## src/rtl/uart_tx_param.sv

```systemverilog
// Parametrised UART transmitter with input FIFO, runtime baud prescale,
// optional parity and one or two stop bits.
// Ports:
//   CLK        - system clock, rising edge
//   RST        - synchronous active-low reset
//   P_DATA     - parallel word to queue
//   DATA_VALID - host write strobe
//   DATA_READY - FIFO not full (registered)
//   PAR_EN     - insert parity bit
//   PAR_TYP    - 0 even, 1 odd parity
//   STOP2      - 0 one stop bit, 1 two stop bits
//   PRESCALE   - clocks per serial bit (0 treated as 1)
//   TX_OUT     - registered serial line, idle high
//   BUSY       - frame in progress or FIFO non-empty
module uart_tx_param #(
  parameter int unsigned DATA_W     = 8,
  parameter int unsigned FIFO_DEPTH = 4,
  parameter int unsigned PRESCALE_W = 8
) (
  input  logic                  CLK,
  input  logic                  RST,
  input  logic [DATA_W-1:0]     P_DATA,
  input  logic                  DATA_VALID,
  output logic                  DATA_READY,
  input  logic                  PAR_EN,
  input  logic                  PAR_TYP,
  input  logic                  STOP2,
  input  logic [PRESCALE_W-1:0] PRESCALE,
  output logic                  TX_OUT,
  output logic                  BUSY
);

  localparam int unsigned AW = (FIFO_DEPTH > 1) ? $clog2(FIFO_DEPTH) : 1;
  localparam int unsigned CW = $clog2(FIFO_DEPTH + 1);
  localparam int unsigned BW = $clog2(DATA_W);

  typedef enum logic [2:0] {IDLE, START, DATA, PARITY, STOP} state_t;

  state_t                 state, state_n;
  logic [DATA_W-1:0]      mem [FIFO_DEPTH];
  logic [AW-1:0]          wr_ptr, rd_ptr;
  logic [CW-1:0]          count, count_n;
  logic                   push, pop, load, fifo_empty, tick;
  logic [DATA_W-1:0]      head, shreg, shreg_n;
  logic [PRESCALE_W-1:0]  presc_cnt, presc_cnt_n, presc_q;
  logic [BW-1:0]          bit_cnt, bit_cnt_n;
  logic                   tx_n;
  logic                   par_en_q, parity_q, stop2_q;

  assign push       = DATA_VALID && DATA_READY;
  assign fifo_empty = (count == '0);
  assign head       = mem[rd_ptr];
  assign count_n    = count + CW'(push) - CW'(pop);
  assign tick       = (presc_cnt == presc_q - PRESCALE_W'(1));

  // FIFO storage; stale entries are harmless because pointers are reset
  always_ff @(posedge CLK) begin
    if (push) mem[wr_ptr] <= P_DATA;
  end

  // FIFO pointers, occupancy and registered ready
  always_ff @(posedge CLK) begin
    if (!RST) begin
      wr_ptr     <= '0;
      rd_ptr     <= '0;
      count      <= '0;
      DATA_READY <= 1'b1;
    end else begin
      if (push) wr_ptr <= wr_ptr + AW'(1);
      if (pop)  rd_ptr <= rd_ptr + AW'(1);
      count      <= count_n;
      DATA_READY <= (count_n != CW'(FIFO_DEPTH));
    end
  end

  // FSM state and datapath registers
  always_ff @(posedge CLK) begin
    if (!RST) begin
      state     <= IDLE;
      presc_cnt <= '0;
      bit_cnt   <= '0;
      shreg     <= '0;
      TX_OUT    <= 1'b1;
      BUSY      <= 1'b0;
      presc_q   <= PRESCALE_W'(1);
      par_en_q  <= 1'b0;
      parity_q  <= 1'b0;
      stop2_q   <= 1'b0;
    end else begin
      state     <= state_n;
      presc_cnt <= presc_cnt_n;
      bit_cnt   <= bit_cnt_n;
      shreg     <= shreg_n;
      TX_OUT    <= tx_n;
      BUSY      <= (state_n != IDLE) || (count_n != '0);
      // frame-constant configuration captured with the popped word
      if (load) begin
        presc_q  <= (PRESCALE == '0) ? PRESCALE_W'(1) : PRESCALE;
        par_en_q <= PAR_EN;
        parity_q <= (^head) ^ PAR_TYP;
        stop2_q  <= STOP2;
      end
    end
  end

  // Next-state, pop and serial bit selection
  always_comb begin
    state_n     = state;
    presc_cnt_n = '0;
    bit_cnt_n   = bit_cnt;
    shreg_n     = shreg;
    tx_n        = TX_OUT;
    pop         = 1'b0;
    load        = 1'b0;
    if (state != IDLE) presc_cnt_n = tick ? '0 : presc_cnt + PRESCALE_W'(1);
    case (state)
      IDLE: begin
        tx_n = 1'b1;
        if (!fifo_empty) begin
          pop       = 1'b1;
          load      = 1'b1;
          shreg_n   = head;
          bit_cnt_n = '0;
          tx_n      = 1'b0;
          state_n   = START;
        end
      end
      START: begin
        if (tick) begin
          tx_n      = shreg[0];
          bit_cnt_n = '0;
          state_n   = DATA;
        end
      end
      DATA: begin
        if (tick) begin
          if (bit_cnt == BW'(DATA_W - 1)) begin
            bit_cnt_n = '0;
            if (par_en_q) begin
              tx_n    = parity_q;
              state_n = PARITY;
            end else begin
              tx_n    = 1'b1;
              state_n = STOP;
            end
          end else begin
            bit_cnt_n = bit_cnt + BW'(1);
            shreg_n   = shreg >> 1;
            tx_n      = shreg[1];
          end
        end
      end
      PARITY: begin
        if (tick) begin
          tx_n      = 1'b1;
          bit_cnt_n = '0;
          state_n   = STOP;
        end
      end
      STOP: begin
        if (tick) begin
          if (stop2_q && (bit_cnt == '0)) begin
            bit_cnt_n = BW'(1);
          end else if (!fifo_empty) begin
            // chain straight into the next frame, no idle gap
            pop       = 1'b1;
            load      = 1'b1;
            shreg_n   = head;
            bit_cnt_n = '0;
            tx_n      = 1'b0;
            state_n   = START;
          end else begin
            tx_n    = 1'b1;
            state_n = IDLE;
          end
        end
      end
      default: begin
        tx_n    = 1'b1;
        state_n = IDLE;
      end
    endcase
  end

endmodule
```

## config.mk

```make
export PLATFORM = asap7
export DESIGN_NAME = uart_tx_param
export DESIGN_NICKNAME = d
export VERILOG_FILES = /design/src/rtl/uart_tx_param.sv
export SDC_FILE = /design/constraint.sdc
export NUM_CORES = 1
export LEC_CHECK = 0
export ABC_AREA = 0
export BUFFER_PORTS_ARGS = -buffer_cell BUFx2_ASAP7_75t_R
export CAP_MARGIN = 0
export CORE_MARGIN = 2.5
export CORE_UTILIZATION = 35
export CORNER = WC
export CTS_BUF_LIST = BUFx4_ASAP7_75t_R BUFx8_ASAP7_75t_R
export DETAILED_ROUTE_END_ITERATION = 12
export RECOVER_POWER = 25
export SLEW_MARGIN = 10
export SYNTH_ARGS = -nofsm -noshare
export SYNTH_HDL_FRONTEND = slang
export SYNTH_SLANG_ARGS = --single-unit
```

## constraint.sdc

```tcl
# times in ps, capacitances in fF
create_clock -name CLK -period 805 [get_ports CLK]
set_input_delay 120.75 -clock CLK [delete_from_list [all_inputs] [get_ports CLK]]
set_output_delay 120.75 -clock CLK [all_outputs]
set_load 5 [all_outputs]
```

==> results of run 1 <==
-- placed cells by master, fill, tap and decap left out, types with 4 or more instances in the layout --
| cell type | instances |
|---|---|
| OA211x2 | 19 |
| AND2x2 | 29 |
| XNOR2x2 | 17 |
| OR2x2 | 12 |
| XOR2x2 | 9 |
| AOI21x1 | 4 |
| OAI21x1 | 4 |
| AND4x1 | 4 |
| DFFHQNx1 | 77 |
| NAND2x1 | 56 |
| OR4x1 | 4 |
| OR3x1 | 11 |
| OA21x2 | 36 |
| INVx1 | 38 |
| BUFx2 | 27 |
| AOI211x1 | 10 |
| AND3x1 | 33 |
| NOR2x1 | 21 |
| AO21x1 | 32 |
| BUFx4 | 9 |
-- per-layer routing --
metal | wire length (um) | global-route usage | part of all wire
M7 | 0 | 0 | 0
M6 | 0 | 0 | 0
M4 | 60 | 0.0129 | 0.056
M3 | 482 | 0.0717 | 0.45
M5 | 52 | 0.0194 | 0.048
M2 | 477 | 0.0909 | 0.44
-- area by class of cell --
class / count / area share
Clock buffer: 9 / 0.0142
Timing Repair Buffer: 27 / 0.0304
Inverter: 38 / 0.0257
Sequential cell: 77 / 0.347
Multi-Input combinational cell: 326 / 0.531
Tap cell: 96 / 0.0432
Clock inverter: 6 / 0.00923
-- logic make-up after synthesis --
group | after synthesis
buffers and inverters | 73
AND/OR/NAND/NOR | 184
AO/OA/AOI/OAI | 114
XOR/XNOR | 27
flip-flops | 77
adder cells (fa/ha/maj) | 1
-- flip-flops by register name (all words and copies together), names as in the netlist, 3 cells and up, named ones only --
name / flops
mem: 32
state: 3
shreg: 8
presc_q: 8
bit_cnt: 3
presc_cnt: 8
count: 3
-- metrics by stage --
step / power, mW / cell area (um^2) / hold WS (ps) / setup WS [ps]
finish: 0.492 / 64.7 / 57.9 / 58.6
floorplan: 0.436 / 61.7 / 81.3 / 74.0
CTS: 0.495 / 64.7 / 55.5 / 58.3
global route: 0.513 / 64.7 / 49.7 / 35.3
detailed placement: 0.443 / 63.2 / 84.6 / 64.5
global placement: 0.440 / 63.2 / 84.5 / 79.1
-- power by group --
part,leakage [nW],total (mW),internal (mW),switching (mW)
sequential,228,0.174,0.147,0.0276
combinational,462,0.264,0.148,0.115
clock,25.1,0.0538,0.0195,0.0343
-- worst max path at each step --
stage / from / end / slack [ps] / cells past startpoint
after floorplan: presc_q[1] / BUSY / 74 / 15
after global placement: presc_q[1] / BUSY / 79 / 12
after detailed placement: presc_q[1] / BUSY / 64 / 12
after CTS: presc_q[1] / BUSY / 58 / 12
after global routing: presc_q[1] / BUSY / 35 / 12
final: presc_q[1] / BUSY / 59 / 12
==> run metrics, run 1 <==
IO buf count 24; vias in the first global route 3645; register area 22.5 um^2; LEAKAGE 715 nW; CTS Buf Count 9; CP endpoint kind register; # setup viols final 0; Critical Path RT 897 ps; Worst EP arrival 838 ps; RSZ-0062 raised after global routing false; post-route insts no fill 579; # nets final 502; Final min period 746 ps; max_slew headroom 0.276; initial core utilization 0.360; synth warn 1; largest family of logic cells by synthesized area simple AND/OR/NAND/NOR gates; P&R area growth vs syn 5.01%; Power Density 7600 mW/mm^2; gate count of the mapped netlist 476; DP Wirelength 784 um; period utilization 0.927; Multi-input gate area 34.4 um^2; Synth area leaders DFFHQNx1 36%, NAND2x1 7.9%, OA21x2 6.0%, AND3x1 4.7%, AO21x1 4.5%; fraction of layout cells with a size suffix above 1 0.360; Root Driver BUFx4; critical path class reg2reg; post-CTS setup buffer count 0; first-pass GRT wire length 1750 um; TritonCTS clock tree built; Post-Syn Nets 499; detailed-route via count 3885; R2R Path Start presc_q[1]; post-synthesis sequential area ratio 0.364; Max stage delay on crit path 116 ps; First-pass DRT Iterations 5; CP max FO 10; worst vdd ir 0.00147 V; Hold Crit Endpoint mem[0][2]; largest net degree at the start of global routing 27; maximum clock rate 1340 MHz; PostCTS Resize Cnt 0; most frequent CP cell XNOR2x2; Worst Skew 7.90 ps; Vias/cell 6.71; Synth Register Bits 77; Compound-Gate Fraction of Synth Area 0.209; cell family with most CP delay simple AND/OR/NAND/NOR gates; Skew-Pair Late Insertion Delay 96 ps; simple-gate area share of the yosys netlist 0.275; initial DRC count 59; H-tree depth 3; ANT cells 0; R2R Setup Slk 59 ps; Die H 18.3 um; Core Area 171 um^2; # IOs 25; Fillers 842; CTS Sinks 77; gpl congestion 0.535; post-synth top area cell DFFHQNx1; hold depth 2; distinct cell type count of the synthesized netlist 40; # rows 48; critical path launch point type register; GRT Total Usage 0.0398; Syn Area/Cell 0.130 um^2; Hold Fails Final Rpt 0; Total Wirelength 1070 um; die area 334 um^2; Overflow after GRT 0; # placed instances 564; Max Root-Sink Buffers 2; Post-synth top cells 77 x DFFHQNx1, 56 x NAND2x1, 38 x INVx1; path depth of the worst reg2reg path 12; Max Cap Violations 0; Pins Over Slew Limit 0; drc violations 0; predominant post-synthesis flop cell DFFHQNx1; XOR/XNOR Fraction of Synth Area 0.0705; Synth top area share 0.364; Adder-Cell Fraction of Synth Area 0.00331; DR WL/cell 1.85 um; Reg clk slew, reported paths 43 ps; reg2reg end BUSY; final core utilization 0.378; CP cell instances AND4x1 > AOI211x1 > OR4x2 > AND3x1 > AOI22x1 > OR2x2 > AOI21x1 > FAx1 > XNOR2x2 > XNOR2x2 > OR4x1 > OA31x2; Sum Neg Setup Slack 0 ps; hold-fix buffers at CTS 0; FFs w/ async S/R, synth 0; Slew @ Worst Pin 232 ps; status completed; CP max-delay cell DFFHQNx1; HP Class in2reg; Die X 18.3 um; most numerous cell in the Yosys netlist DFFHQNx1; HP Start P_DATA[2]; WP buf/inv 0; Post-Synthesis Cell Area 61.7 um^2; ANT nets after route 0
Power figures use the tool's default switching activity.
==> run 2: changes to the inputs <==
--- a/config.mk
+++ b/config.mk
@@ -5,7 +5,7 @@
 export SDC_FILE = /design/constraint.sdc
 export NUM_CORES = 1
 export LEC_CHECK = 0
-export ABC_AREA = 0
+export ABC_AREA = 1
 export BUFFER_PORTS_ARGS = -buffer_cell BUFx2_ASAP7_75t_R
 export CAP_MARGIN = 0
 export CORE_MARGIN = 2.5
==> run 2 against run 1 <==
Compared with the run above:
- critical endpoint unchanged
- fmax rose by 0.74%
- synthesized cell count rose by 7.6%
- clock power rose by 8.7%
- combinational power rose by 9.8%
- clock skew fell by 0.69 ps
- sequential cell count did not move
- first-iteration DRC count rose by 51%
- utilization rose by 0.77 points
- power rose by 7.4%
==> run metrics, run 2 <==
Multi-input gate area 36.3 um^2 (was 34.4 um^2); GRT Total Usage 0.0409 (was 0.0398); ANT cells 0 (unchanged); # setup viols final 0 (unchanged); CP max-delay cell DFFHQNx1 (unchanged); First-pass DRT Iterations 2 (was 5); CTS Buf Count 9 (unchanged); largest net degree at the start of global routing 26 (was 27); CP max FO 9 (was 10); Synth area leaders DFFHQNx1 35%, AO21x1 11%, NAND2x1 7.4%, NOR2x1 6.6%, OA21x2 4.3% (was DFFHQNx1 36%, NAND2x1 7.9%, OA21x2 6.0%, AND3x1 4.7%, AO21x1 4.5%); initial DRC count 89 (was 59); LEAKAGE 734 nW (was 715 nW); largest family of logic cells by synthesized area simple AND/OR/NAND/NOR gates (unchanged); Adder-Cell Fraction of Synth Area 0.00322 (was 0.00331); vias in the first global route 3828 (was 3645); maximum clock rate 1350 MHz (was 1340 MHz); Overflow after GRT 0 (unchanged); commonest cells after routing, fill and taps aside 80 x AO21x1, 77 x DFFHQNx1, 54 x NAND2x1 (was 77 x DFFHQNx1, 56 x NAND2x1, 38 x INVx1); CP endpoint kind register (unchanged); NetSw 0.210 mW (was 0.177 mW); Worst EP arrival 810 ps (was 838 ps); TritonCTS clock tree built (unchanged); Compound-Gate Fraction of Synth Area 0.249 (was 0.209); Fillers 873 (was 842); CP cell instances NAND2x2 > NOR2x1 > OAI21x1 > NAND2x1 > NOR2x1 > NAND3x2 > OAI21x1 > BUFx2 > NAND2x2 > FAx1 > XNOR2x2 > NAND3x1 > NOR3x1 > AOI21x1 (was AND4x1 > AOI211x1 > OR4x2 > AND3x1 > AOI22x1 > OR2x2 > AOI21x1 > FAx1 > XNOR2x2 > XNOR2x2 > OR4x1 > OA31x2); Comb power frac 0.548 (was 0.536); ANT nets after route 0 (unchanged); XOR/XNOR Fraction of Synth Area 0.0329 (was 0.0705); simple-gate area share of the yosys netlist 0.288 (was 0.275); WP buf/inv 1 (was 0); # IOs 25 (unchanged); Post-synth top cells 80 x AO21x1, 77 x DFFHQNx1, 54 x NAND2x1 (was 77 x DFFHQNx1, 56 x NAND2x1, 38 x INVx1); Int Pwr 0.318 mW (was 0.314 mW); die area 341 um^2 (was 334 um^2); register share of total power 0.341 (was 0.355); Root Driver BUFx4 (unchanged); Die H 18.5 um (was 18.3 um); Max stage delay on crit path 138 ps (was 116 ps); Critical Path RT 874 ps (was 897 ps); Total Wirelength 1120 um (was 1070 um); Core Area 177 um^2 (was 171 um^2); Final min period 741 ps (was 746 ps); Slew @ Worst Pin 238 ps (was 232 ps); register area 22.5 um^2 (unchanged); critical path class reg2reg (unchanged); # rows 49 (was 48); fraction of layout cells with a size suffix above 1 0.256 (was 0.360); period utilization 0.920 (was 0.927); most numerous cell in the Yosys netlist AO21x1 (was DFFHQNx1); H-tree depth 3 (unchanged); first-pass GRT wire length 1820 um (was 1750 um); most common cell after layout, fill and taps aside AO21x1 (was DFFHQNx1); hold-fix buffers at CTS 0 (unchanged); Reg clk slew, reported paths 45 ps (was 43 ps); Largest register FFs 32 (unchanged); Max Root-Sink Buffers 2 (unchanged); # nets final 545 (was 502); initial core utilization 0.358 (was 0.360); post-route insts no fill 625 (was 579); post-synth top area cell DFFHQNx1 (unchanged); FFs w/ async S/R, synth 0 (unchanged); drc violations 0 (unchanged); Biggest register mem (unchanged); gpl congestion 0.529 (was 0.535); HP Class in2reg (unchanged); DR WL/cell 1.79 um (was 1.85 um); RSZ-0062 raised after global routing false (unchanged); Die X 18.5 um (was 18.3 um); clock network fraction of design power 0.111 (was 0.109); Post-Synthesis Cell Area 63.5 um^2 (was 61.7 um^2); gate count of the mapped netlist 512 (was 476); Synth top area share 0.354 (was 0.364); Max Cap Violations 0 (unchanged); critical path launch point type register (unchanged); Power Density 7740 mW/mm^2 (was 7600 mW/mm^2); Syn Area/Cell 0.124 um^2 (was 0.130 um^2); post-synthesis sequential area ratio 0.354 (was 0.364); Post-Syn Nets 535 (was 499); detailed-route via count 3984 (was 3885); P&R area growth vs syn 7.58% (was 5.01%); post-CTS setup buffer count 0 (unchanged); # placed instances 609 (was 564); cell family with most CP delay simple AND/OR/NAND/NOR gates (unchanged); Hold Fails Final Rpt 0 (unchanged); distinct cell type count of the synthesized netlist 32 (was 40); Sum Neg Setup Slack 0 ps (unchanged); IO buf count 24 (unchanged); max_slew headroom 0.255 (was 0.276); Worst Skew 7.21 ps (was 7.90 ps); Pins Over Slew Limit 0 (unchanged); Vias/cell 6.37 (was 6.71); worst vdd ir 0.00163 V (was 0.00147 V); PostCTS Resize Cnt 0 (unchanged); synth warn 1 (unchanged); predominant post-synthesis flop cell DFFHQNx1 (unchanged); sw frac 0.397 (was 0.360); DP Wirelength 824 um (was 784 um); CTS Sinks 77 (unchanged); Synth Register Bits 77 (unchanged); Skew-Pair Late Insertion Delay 96 ps (about the same); status completed (unchanged)
[run 2: cell types whose count changed in the layout (fill, tap and decap cells not counted), moves of 5 or more]
cell	previous run	this run
NAND2x2	2	7
OR3x1	11	6
AOI21x1	4	21
OR2x2	12	1
OAI21x1	4	20
OA21x2	36	27
NOR2x1	21	48
AOI211x1	10	2
AO21x1	32	80
AND3x1	33	19
XNOR2x2	17	3
OA211x2	19	6
INVx1	38	49
[run 2: path summary, 6_finish.rpt]
| path | startpoint | to | slack (ps) | cells after the start |
|---|---|---|---|---|
| worst max-delay path | presc_q[1] | BUSY | 64 | 14 |
| worst min-delay path | P_DATA[6] | mem[1][6] | 57 | 2 |
| worst max register to register | presc_q[1] | BUSY | 64 | 14 |
| worst min register to register | shreg[0] | shreg[0] | 82 | 1 |
[run 2: stage by stage]
stage          setup WS (ps)  total power [mW]  hold WS, ps  area [um^2]   util
2_1_floorplan            109             0.453         80.4         63.5      -
5_1_grt                 25.0             0.551         48.1         68.3  0.385
3_3_place_gp            90.2             0.472         83.3         66.0  0.372
3_5_place_dp            70.9             0.474         83.7         66.0  0.372
6_report                64.1             0.528         56.8         68.3  0.385
4_1_cts                 60.2             0.532         51.2         68.3  0.385
[run 2: per-layer routing]
metal	up-vias	wire, um	part of all wire	track usage
M6	0	0	0	0
M7	-	0	0	0
M2	2181	510	0.45	0.0926
M5	0	41	0.037	0.0165
M3	87	511	0.46	0.0767
M4	30	58	0.052	0.0138
M1	1686	-	-	-
[run 2: final cells by class]
class | instances | area share
flip-flops and latches | 77 | 0.329
well taps | 98 | 0.0419
multi-input cells | 355 | 0.532
repair buffers | 28 | 0.0299
inverters | 51 | 0.0337
clock buffers | 9 | 0.0135
clock inverters | 7 | 0.0201
[run 2: kinds of logic after synthesis]
kind of cell / Yosys count
and+or+nand+nor: 184
buffers and inverters: 80
DFF: 77
xor gates and xnor gates: 13
adders and majority gates: 1
AOI/OAI and AO/OA: 157
[run 2: power by group through the flow]
stage	clock, mW	combinational [mW]	sequential (mW)
floorplan	0	0.275	0.177
global placement	0	0.288	0.184
detailed placement	0	0.290	0.184
CTS	0.0602	0.291	0.180
global route	0.0635	0.305	0.183
finish	0.0585	0.290	0.180
==> run 3: changes to the inputs <==
--- a/config.mk
+++ b/config.mk
@@ -7,7 +7,7 @@
 export LEC_CHECK = 0
 export ABC_AREA = 1
 export BUFFER_PORTS_ARGS = -buffer_cell BUFx2_ASAP7_75t_R
-export CAP_MARGIN = 0
+export CAP_MARGIN = 20
 export CORE_MARGIN = 2.5
 export CORE_UTILIZATION = 35
 export CORNER = WC
==> constraint.sdc (replaced) <==
# times in ps, capacitances in fF
create_clock -name CLK -period 710 [get_ports CLK]
set_input_delay 106.5 -clock CLK [delete_from_list [all_inputs] [get_ports CLK]]
set_output_delay 106.5 -clock CLK [all_outputs]
set_load 5 [all_outputs]
==> run 3 against run 2 <==
Compared with the run above:
- combinational power is 22% higher
- power is 17% higher
- critical path depth is 1 higher
- global-route usage hardly changed
- largest power group unchanged
==> run metrics, run 3 (synthesis gave the netlist of run 2 again) <==
status completed (unchanged); ANT cells 0 (unchanged); worst vdd ir 0.00224 V (was 0.00163 V); Skew-Pair Late Insertion Delay 96 ps (about the same); most common cell after layout, fill and taps aside AO21x1 (unchanged); Vias/cell 6.29 (was 6.37); Biggest register mem (unchanged); P&R area growth vs syn 10.8% (was 7.58%); Die X 18.5 um (unchanged); Total Wirelength 1160 um (was 1120 um); GRT Total Usage 0.0411 (was 0.0409); initial core utilization 0.358 (unchanged); hold depth 2 (unchanged); commonest cells after routing, fill and taps aside 80 x AO21x1, 76 x DFFHQNx1, 53 x NAND2x1 (was 80 x AO21x1, 77 x DFFHQNx1, 54 x NAND2x1); Multi-input gate area 36.6 um^2 (was 36.3 um^2); fraction of layout cells with a size suffix above 1 0.299 (was 0.256); Die H 18.5 um (unchanged); critical path class reg2reg (unchanged); drc violations 0 (unchanged); critical path launch point type register (unchanged); Root Driver BUFx4 (unchanged); First-pass DRT Iterations 2 (unchanged); gpl congestion 0.520 (was 0.529); Max Root-Sink Buffers 2 (unchanged); CP endpoint kind register (unchanged); LEAKAGE 775 nW (was 734 nW); ANT nets after route 0 (unchanged); # nets final 570 (was 545); vias in the first global route 3928 (was 3828); die area 341 um^2 (unchanged); TritonCTS clock tree built (unchanged); # setup viols final 0 (unchanged); detailed-route via count 4091 (was 3984); Sum Neg Setup Slack 0 ps (unchanged); period utilization 0.958 (was 0.920); Power Density 8800 mW/mm^2 (was 7740 mW/mm^2); CTS Buf Count 9 (unchanged); register area 22.5 um^2 (about the same); H-tree depth 3 (unchanged); post-route insts no fill 650 (was 625); Core Area 177 um^2 (unchanged); path depth of the worst reg2reg path 15 (was 14); Worst EP arrival 752 ps (was 810 ps); RSZ-0062 raised after global routing false (unchanged); Max Cap Violations 0 (unchanged); DP Wirelength 839 um (was 824 um); Worst Skew 6.63 ps (was 7.21 ps); Critical Path RT 781 ps (was 874 ps); HP Class in2reg (unchanged); Reg clk slew, reported paths 42 ps (was 45 ps); initial DRC count 46 (was 89); first-pass GRT wire length 1870 um (was 1820 um); CTS Sinks 77 (unchanged); Slew @ Worst Pin 235 ps (was 238 ps); CP max FO 6 (was 9); # rows 49 (unchanged); Overflow after GRT 0 (unchanged); DR WL/cell 1.78 um (was 1.79 um); IO buf count 24 (unchanged); largest net degree at the start of global routing 26 (unchanged); Pins Over Slew Limit 0 (unchanged); max_slew headroom 0.265 (was 0.255); # IOs 25 (unchanged); Largest register FFs 32 (unchanged); maximum clock rate 1470 MHz (was 1350 MHz); Hold Fails Final Rpt 0 (unchanged); # placed instances 613 (was 609); Final min period 680 ps (was 741 ps); Fillers 867 (was 873)
## run 3: changes by cell type in the layout (fill, tap and decap cells not counted), moves of 2 or more
cell          change
INVx2             +2
CKINVDCx6p67      +2
BUFx3             +4
BUFx6f            +2
BUFx2            +19
CKINVDCx5p33      -2
## run 3: path summary, 6_finish.rpt
kind	start	end	slack, ps
worst max-delay path	presc_q[1]	BUSY	30
worst min-delay path	P_DATA[6]	mem[1][6]	44
worst max register to register	presc_q[1]	BUSY	30
worst min register to register	shreg[0]	shreg[0]	83
## run 3: layout make-up
class / count / share of cell area
Clock buffer: 9 / 0.0131
Clock inverter: 7 / 0.0162
Inverter: 51 / 0.0330
Multi-Input combinational cell: 355 / 0.520
Sequential cell: 77 / 0.319
Tap cell: 98 / 0.0406
Timing Repair Buffer: 53 / 0.0578
## run 3: metrics by stage
| step | cell area, um^2 | utilization | power [mW] | hold slack [ps] | setup slack (ps) |
|---|---|---|---|---|---|
| 4_1_cts | 68.4 | 0.386 | 0.603 | 39.0 | 15.4 |
| 3_5_place_dp | 66.3 | 0.374 | 0.541 | 84.9 | 23.1 |
| 6_report | 70.3 | 0.397 | 0.619 | 44.1 | 29.6 |
| 5_1_grt | 70.3 | 0.397 | 0.646 | 36.9 | 0.988 |
| 3_3_place_gp | 66.3 | 0.374 | 0.537 | 83.6 | 34.2 |
| 2_1_floorplan | 63.5 | - | 0.513 | 80.4 | 14.1 |
## run 3: what timing repair did
action                     4_1_cts  5_1_grt
resized for setup                0        6
hold buffers                     0        0
setup buffers                    0       21
setup endpoints to repair        0        2
## run 3: worst max-delay path, cell delays in order (launching register included)
cell      delay [ps]
DFFHQNx1         116
NAND2x2           66
NOR3x2            51
AOI21x1           26
NAND2x1           28
NAND2x2           36
NOR3x2            35
AOI21x1           28
NOR2x1            21
OAI21x1           36
INVx2             21
FAx1              37
XNOR2x2           70
NAND3x1           31
NOR3x1            30
AOI21x1           19
## run 3: where the power goes
| group | internal, mW | switching, mW |
|---|---|---|
| registers | 0.171 | 0.0310 |
| logic | 0.180 | 0.172 |
| clock network | 0.0231 | 0.0410 |
## run 3: metal layers
metal | wire length, um | up-vias | part of all wire | global-route usage
M4 | 66 | 27 | 0.057 | 0.0156
M3 | 539 | 117 | 0.47 | 0.0763
M6 | 0 | 0 | 0 | 0
M5 | 40 | 0 | 0.035 | 0.0139
M2 | 511 | 2212 | 0.44 | 0.0948
M1 | - | 1735 | - | -
M7 | 0 | - | 0 | 0
